[src/rtl/chan_mux_seq_if.sv]
// Bus bundle for chan_mux_seq: per-channel operand words in, one
// registered word out under a valid/ready handshake, plus scan status.
interface chan_mux_seq_if #(
    parameter int WIDTH    = 16,
    parameter int CHANNELS = 4
);
    localparam int SEL_W = (CHANNELS > 1) ? $clog2(CHANNELS) : 1;

    logic                      mode;
    logic                      in_valid;
    logic [SEL_W-1:0]          sel;
    logic                      start;
    logic [CHANNELS*WIDTH-1:0] d_in;
    logic                      out_ready;
    logic                      out_valid;
    logic [WIDTH-1:0]          data_out;
    logic [SEL_W-1:0]          chan_out;
    logic                      busy;
    logic                      done;

    modport master (
        output mode, in_valid, sel, start, d_in, out_ready,
        input  out_valid, data_out, chan_out, busy, done
    );

    modport slave (
        input  mode, in_valid, sel, start, d_in, out_ready,
        output out_valid, data_out, chan_out, busy, done
    );
endinterface

[src/rtl/chan_mux_seq.sv]
// Registered N-channel word selector: direct per-request select or an
// automatic in-order scan of every channel, behind a 1-entry output register.
module chan_mux_seq #(
    parameter int WIDTH    = 16,
    parameter int CHANNELS = 4
) (
    input  logic          clk,
    input  logic          rst_n,
    chan_mux_seq_if.slave bus
);
    localparam int SEL_W = (CHANNELS > 1) ? $clog2(CHANNELS) : 1;
    localparam logic [SEL_W-1:0] LAST_IDX = SEL_W'(CHANNELS - 1);

    typedef enum logic [1:0] {
        S_IDLE,
        S_SCAN,
        S_WAIT
    } state_t;

    state_t           state;
    logic [SEL_W-1:0] idx;
    logic             out_valid_q;
    logic [WIDTH-1:0] data_q;
    logic [SEL_W-1:0] chan_q;
    logic             busy_q;
    logic             done_q;

    logic             slot_free;
    logic             xfer;
    logic [SEL_W-1:0] pick;
    logic [WIDTH-1:0] pick_word;

    assign slot_free = !out_valid_q || bus.out_ready;
    assign xfer      = out_valid_q && bus.out_ready;

    // Indices with no backing channel select zero rather than wrapping.
    always_comb begin
        // NOTE: every always_comb output gets a default first so no path can infer a latch.
        pick_word = '0;
        pick      = (state == S_SCAN) ? idx : bus.sel;
        for (int k = 0; k < CHANNELS; k++) begin
            if (pick == SEL_W'(k)) pick_word = bus.d_in[k*WIDTH +: WIDTH];
        end
    end

    always_ff @(posedge clk or negedge rst_n) begin
        if (!rst_n) begin
            // NOTE: the data/channel registers are reset too, so data_out reads 0 out of reset.
            state       <= S_IDLE;
            idx         <= '0;
            out_valid_q <= 1'b0;
            data_q      <= '0;
            chan_q      <= '0;
            busy_q      <= 1'b0;
            done_q      <= 1'b0;
        end else begin
            // NOTE: state is updated with <= only, so every branch sees pre-edge values.
            done_q <= 1'b0;
            case (state)
                S_IDLE: begin
                    if (!bus.mode && bus.in_valid && slot_free) begin
                        out_valid_q <= 1'b1;
                        data_q      <= pick_word;
                        chan_q      <= bus.sel;
                    end else if (xfer) begin
                        out_valid_q <= 1'b0;
                    end
                    if (bus.mode && bus.start) begin
                        idx    <= '0;
                        busy_q <= 1'b1;
                        state  <= S_SCAN;
                    end
                end

                S_SCAN: begin
                    if (slot_free) begin
                        out_valid_q <= 1'b1;
                        data_q      <= pick_word;
                        chan_q      <= idx;
                        if (idx == LAST_IDX) begin
                            idx   <= '0;
                            state <= S_WAIT;
                        end else begin
                            idx <= idx + SEL_W'(1);
                        end
                    end
                end

                S_WAIT: begin
                    // The final scan word must leave before done is signalled.
                    if (xfer) begin
                        out_valid_q <= 1'b0;
                        done_q      <= 1'b1;
                        busy_q      <= 1'b0;
                        state       <= S_IDLE;
                    end
                end

                default: state <= S_IDLE;
            endcase
        end
    end

    assign bus.out_valid = out_valid_q;
    assign bus.data_out  = data_q;
    assign bus.chan_out  = chan_q;
    assign bus.busy      = busy_q;
    assign bus.done      = done_q;
endmodule

[src/flat_wrapper.sv]
// flat-port wrapper written by rule: the top's interface ports become plain ports
module chan_mux_seq_flat 
#(
    parameter int WIDTH    = 16,
    parameter int CHANNELS = 4
)
  (clk, rst_n, bus_mode, bus_in_valid, bus_sel, bus_start, bus_d_in, bus_out_ready, bus_out_valid, bus_data_out, bus_chan_out, bus_busy, bus_done);
  chan_mux_seq_if #(.WIDTH(WIDTH), .CHANNELS(CHANNELS)) bus_i ();
  input  logic clk;
  input  logic rst_n;
  input wire logic [$bits(bus_i.mode)-1:0] bus_mode;
  input wire logic [$bits(bus_i.in_valid)-1:0] bus_in_valid;
  input wire logic [$bits(bus_i.sel)-1:0] bus_sel;
  input wire logic [$bits(bus_i.start)-1:0] bus_start;
  input wire logic [$bits(bus_i.d_in)-1:0] bus_d_in;
  input wire logic [$bits(bus_i.out_ready)-1:0] bus_out_ready;
  output wire logic [$bits(bus_i.out_valid)-1:0] bus_out_valid;
  output wire logic [$bits(bus_i.data_out)-1:0] bus_data_out;
  output wire logic [$bits(bus_i.chan_out)-1:0] bus_chan_out;
  output wire logic [$bits(bus_i.busy)-1:0] bus_busy;
  output wire logic [$bits(bus_i.done)-1:0] bus_done;
  assign bus_i.mode = bus_mode;
  assign bus_i.in_valid = bus_in_valid;
  assign bus_i.sel = bus_sel;
  assign bus_i.start = bus_start;
  assign bus_i.d_in = bus_d_in;
  assign bus_i.out_ready = bus_out_ready;
  assign bus_out_valid = bus_i.out_valid;
  assign bus_data_out = bus_i.data_out;
  assign bus_chan_out = bus_i.chan_out;
  assign bus_busy = bus_i.busy;
  assign bus_done = bus_i.done;
  chan_mux_seq #(.WIDTH(WIDTH), .CHANNELS(CHANNELS)) u_core (.clk(clk), .rst_n(rst_n), .bus(bus_i));
endmodule
[config.mk]
export PLATFORM = ihp-sg13g2
export DESIGN_NAME = chan_mux_seq_flat
export DESIGN_NICKNAME = d
export VERILOG_FILES = /design/src/rtl/chan_mux_seq_if.sv /design/src/rtl/chan_mux_seq.sv /design/src/flat_wrapper.sv
export SDC_FILE = /design/constraint.sdc
export NUM_CORES = 1
export LEC_CHECK = 0
export BUFFER_PORTS_ARGS = -buffer_cell sg13g2_buf_2
export CORE_MARGIN = 20
export CORE_UTILIZATION = 45
export DETAILED_ROUTE_END_ITERATION = 16
export PLACE_DENSITY = 0.81
export SLEW_MARGIN = 30
export SYNTH_ARGS = -nofsm -noshare
export SYNTH_HDL_FRONTEND = slang
export SYNTH_SLANG_ARGS = --single-unit
[constraint.sdc]
create_clock -name clk -period 2.6 [get_ports clk]
set_clock_uncertainty 0.2 [all_clocks]
set_input_delay 0.52 -clock clk [delete_from_list [all_inputs] [get_ports clk]]
set_output_delay 0.52 -clock clk [all_outputs]
set_load 0.005 [all_outputs]
[Word-level counts from Yosys, hierarchy flattened]
Cells that the tools add are included.
Word-level totals
  word-level logic and storage cells: 65
  output and inout bits: 21
  input port bits: 72
  flip-flop bits (word level): 25
Operators by class
  eq/ne operators: 11
  reduce and logical (&&, ||, !) cells: 17
  add/subtract/negate cells: 1
  mux-type cells: 29
Operators by type and width (number)
  16-bit two-way mux: 6
  16-bit one-hot mux with 2 select lines: 1
  2-bit two-way mux: 10
  3-bit AND reduction: 3
  2-bit == test (second input constant): 4
  2-bit by 1-bit inequality test with 1-bit output (second input constant): 4
  2-bit one-hot mux with 2 select lines: 2
  1-bit two-way mux: 7
  2-bit one-hot mux with 3 select lines: 1
  2-bit by 1-bit == test with 1-bit output (second input constant): 2
  1-bit logical AND: 4
  2-bit logical NOT: 2
  4-bit AND reduction: 1
  2-bit nonzero test: 2
  1-bit one-hot mux with 3 select lines: 1
  3-bit nonzero test: 1
  2-bit by 1-bit adder with 2-bit output (second input constant): 1
  1-bit logical NOT: 2
  2-bit inequality test (second input constant): 1
  1-bit one-hot mux with 2 select lines: 1
  2-bit AND reduction: 1
  1-bit logical OR: 1

[Depth between registers and ports, before layout]
  depth after elaboration: 9
  gate-level depth with buffers: 7
  gate-level depth less buffers: 5

[Worst setup path after synthesis]
No wires, ideal clock.
  kind: input to register
  from: in bus_mode
  to: reg u_core.data_q[3], in the netlist u_core.bus.data_out[3]
  setup time: 0.128 ns
  data arrival time: 1.150 ns
  slack: 1.122 ns
  buffers on the path: 0
  stages: 5
  required time: 2.272 ns
  path through: nand2b_1 > a221oi_1 > nor2b_1 > a22oi_1 > o21ai_1
On the way
  longest elaborated chain between the ends: 5
RTL lines
  start, declared: RTL line flat_wrapper.sv:11  | input wire logic [$bits(bus_i.mode)-1:0] bus_mode;
  1-bit logical NOT: RTL line chan_mux_seq.sv:61  | if (!bus.mode && bus.in_valid && slot_free) begin
  1-bit logical AND (2 in series): RTL line chan_mux_seq.sv:61
  2-bit by 1-bit inequality test with 1-bit output (no source line)
  3-bit AND reduction (no source line)
  end signal, assigned: RTL line chan_mux_seq.sv:63  | data_q <= pick_word;
  end signal, assigned: RTL line chan_mux_seq.sv:78  | data_q <= pick_word;
  end, declared: RTL line chan_mux_seq.sv:23  | logic [WIDTH-1:0] data_q;
No other way between the ends.
A chain may end at the register's enable or synchronous reset.

[Final worst setup path]
  from: reg u_core.state[1]
  to: reg u_core.data_q[7], in the netlist u_core.bus.data_out[7]
On the way
  longest elaborated chain between the ends: 9
  elaborated cells between the ends (all ways): 18
  those cells by class: eq/ne: 6; mux: 8; reduce/logical: 4
RTL lines
  start, declared: RTL line chan_mux_seq.sv:20  | state_t state;
  start signal, assigned: RTL line chan_mux_seq.sv:49  | state <= S_IDLE;
  start signal, assigned: RTL line chan_mux_seq.sv:71  | state <= S_SCAN;
  start signal, assigned: RTL line chan_mux_seq.sv:82  | state <= S_WAIT;
  2-bit by 1-bit == test with 1-bit output: RTL line chan_mux_seq.sv:40, chan_mux_seq.sv:59
  2-bit two-way mux: RTL line chan_mux_seq.sv:40  | pick = (state == S_SCAN) ? idx : bus.sel;
  2-bit logical NOT: RTL line chan_mux_seq.sv:42  | if (pick == SEL_W'(k)) pick_word = bus.d_in[k*WIDTH +: WIDTH];
  16-bit two-way mux (4 in series): RTL line chan_mux_seq.sv:42
  16-bit two-way mux (on tied branches): RTL line chan_mux_seq.sv:76, chan_mux_seq.sv:61
  16-bit one-hot mux with 2 select lines: RTL line chan_mux_seq.sv:59  | case (state)
Parallel ways exist; a longest one is shown, timed or not. The select of a mux whose other input is x is not followed.

==> impl_metrics.py <==
metrics = {
    "status": {
        "status": "completed",
    },
    "synthesis": {
        "avgSynthCellArea_sq_um": 17.6,
        "ys_seq_area_share_pct": 47.8,
        "syn_inst": 146,
        "synth_area_leaders": "dfrbpq_1 48%, a22oi_1 14%, mux2_1 13%, o21ai_1 9.2%, nand2_1 2.0%",
        "synth_top_area_share_pct": 47.8,
        "synth-warning-count": 1,
        "ys.flop_type": "dfrbpq_1",
        "synthDistinctLibCells": 25,
        "synth_top_area_cell": "dfrbpq_1",
        "ys_seq_elements": 25,
        "yosysMostFrequentCell": "a22oi_1",
        "synth_fp_nets": 218,
        "yosys-top-cells-count": "32 x a22oi_1, 26 x o21ai_1, 25 x dfrbpq_1, 19 x mux2_1, 7 x nand2_1",
        "syn-cell-area_sq_mm": 0.00257,
    },
    "die": {
        "die_w_um": 116,
        "row_count": 19,
        "tapCellCount": 0,
        "die_h_um": 116,
        "start_util_pct": 47.7,
        "ios": 93,
        "core_area_sq_mm": 0.00538,
        "die_area_sq_mm": 0.0133,
    },
    "power": {
        "power.leakage_nw": 139,
        "switching_share_pct": 29.8,
        "power_mw": 1.64,
        "powerDensity_mw_per_mm2": 471,
        "internal_power_mw": 1.15,
        "p_sw_mw": 0.490,
        "ir_drop_uv": 5710,
        "pwr-share-comb_pct": 40.7,
        "pwr-share-seq_pct": 49.8,
        "clock_power_share_pct": 9.5,
    },
    "timing": {
        "maxSlewViolCount": 0,
        "rsz0062_at_grt": "no",
        "drv_fanout": 0,
        "hold_viol": 0,
        "timing.final.crit_period_ns": 1.63,
        "relSlewSlack_pct": 89.3,
        "finalSetupViolations": 0,
        "fin_crit_sh_pct": 62.8,
        "totalNegativeSetupSlack_ns": 0,
        "worstMarginPinSlew_ns": 0.268,
        "fmax_mhz": 612,
    },
    "clocking": {
        "cts_resized": 0,
        "cts_hold_buf": 0,
        "path_clk_slew_ns": 0.05,
        "clock-sinks": 25,
        "cts_tree": "done",
        "postCtsSetupRepairBufs": 0,
        "cts-root-buf": "buf_4",
        "cts_max_path_buffers": 2,
        "cts_made_buffers": 5,
        "clock_latency_ns": 0.19,
        "htree_levels": 2,
    },
    "place": {
        "numPortBuffers": 92,
        "gp_congestion": 0.603,
        "dpl.cell_count": 242,
        "dp_hpwl_mm": 6.04,
        "place_area_sq_mm": 0.00340,
    },
    "critical_path": {
        "crit_fanout": 8,
        "max_stage_delay_ns": 0.26,
        "end_kind": "flip-flop",
        "reg2reg_slack_ns": 0.97,
        "arrival_ns": 1.49,
        "critPathRequiredTime_ns": 2.46,
        "cp-start-kind": "flip-flop",
        "cp_slowest_cell": "o21ai_1",
        "path_class": "flip-flop to flip-flop",
        "crit_chain": "nand2b_2 > buf_1 > o21ai_1 > buf_1 > a22oi_1 > o21ai_1",
    },
    "cells_and_area": {
        "layout.nets": 321,
        "drive_above_1_share_pct": 39.2,
        "areaGrowthSynthToFinish_pct": 35.9,
        "finalInstanceArea_sq_mm": 0.00349,
        "final_cells": 250,
        "antennaDiodeCount": 0,
        "nFillCells": 291,
        "fin_util_pct": 64.8,
    },
    "drt": {
        "dr_wl_metal4_um": 146,
        "wl_per_cell_um": 28.4,
        "drt_wl_total_mm": 7.09,
        "num_vias": 1480,
        "dr.pass1.iters": 4,
        "dr_wl_metal3_mm": 3.36,
        "via_per_inst": 5.92,
        "drt-metal2-wl_mm": 3.58,
        "drtIter0Drc": 84,
        "drc": 0,
        "detail-route-antenna-nets": 0,
    },
    "run": {
        "drv_cap": 0,
    },
    "global_route": {
        "grt_pass1_vias": 1506,
        "track_usage_pct": 7.07,
        "grt_first_pass_wirelength_mm": 10.4,
        "antenna_found_initial": 0,
        "overflow": 0,
        "grt_max_degree": 9,
    },
    "worst_hold_path": {
        "hold_class": "flip-flop to flip-flop",
    },
}
final timing paths:
kind	cells after the start	end	start
setup / recovery	6	u_core.bus.data_out[7]	u_core.state[1]
hold / removal	2	u_core.bus.busy	u_core.bus.busy
setup reg to reg	6	u_core.bus.data_out[7]	u_core.state[1]
hold reg to reg	2	u_core.bus.busy	u_core.bus.busy
max in group asynchronous	3	u_core.bus.data_out[15]	rst_n
min in group asynchronous	1	u_core.idx[1]	rst_n
metrics by stage:
step                setup slack, ns  hold slack, ns
floorplan                      1.12          0.0840
global placement              0.857          0.0895
detailed placement            0.779          0.0907
CTS                           0.978           0.107
global route                  0.850           0.128
finish                        0.966           0.102
power by group through the flow:
| stage | registers, mW | clock network, mW | logic, mW |
|---|---|---|---|
| after floorplan | 0.815 | 0 | 0.441 |
| after global placement | 0.823 | 0 | 0.654 |
| after detailed placement | 0.822 | 0 | 0.670 |
| after CTS | 0.817 | 0.159 | 0.672 |
| after global routing | 0.830 | 0.173 | 0.733 |
| final | 0.818 | 0.157 | 0.669 |
sequential cells by signal, summed over array words and instances, names as in the netlist:
name                  cells
u_core.bus.busy           1
u_core.bus.chan_out       2
u_core.bus.data_out      16
u_core.bus.done           1
u_core.bus.out_valid      1
u_core.idx                2
u_core.state              2
cell usage in the layout, fill, tap and decap left out:
cell type / instances
a21o_1: 2
a21oi_1: 3
a221oi_1: 1
a22oi_1: 32
and2_1: 2
and4_1: 1
buf_1: 13
buf_2: 92
buf_4: 5
dfrbpq_1: 25
inv_1: 8
mux2_1: 19
nand2_1: 7
nand2b_1: 3
nand2b_2: 1
nand3_1: 2
nand3b_1: 1
nand4_1: 1
nor2_1: 2
nor2b_1: 1
nor3_1: 1
o21ai_1: 26
or2_1: 1
or3_1: 1
worst max-delay path, delay by kind of cell (launching register included):
kind,cells,cell delay (ns)
compound gates,3,0.49
buf+inv,2,0.40
flops,1,0.23
simple gates,1,0.17
area by class of cell:
cell class	count	area [sq um]	share of cell area, %
Sequential cell	25	1220	35.1
Multi-Input combinational cell	107	1220	34.9
Timing Repair Buffer	105	929	26.6
Clock buffer	5	72.6	2.08
Inverter	5	27.2	0.780
Clock inverter	3	16.3	0.468
routing by layer:
layer | global-route usage, % | share of wire, % | up-vias
Metal1 | - | - | 785
Metal2 | 16.8 | 51 | 674
Metal3 | 12.0 | 47 | 21
Metal4 | 0 | 2.1 | 0
Metal5 | 0 | 0 | -
cells by family (layout without fill, tap and decap cells):
kind of cell    Yosys count  after routing  synth area share, %
compound gates           64             64                 25.4
buf+inv                  14            118                 4.81
flops                    25             25                 47.8
mux                      19             19                 13.4
simple gates             24             24                 8.63
Note: power is estimated with default switching activity, not from simulation.
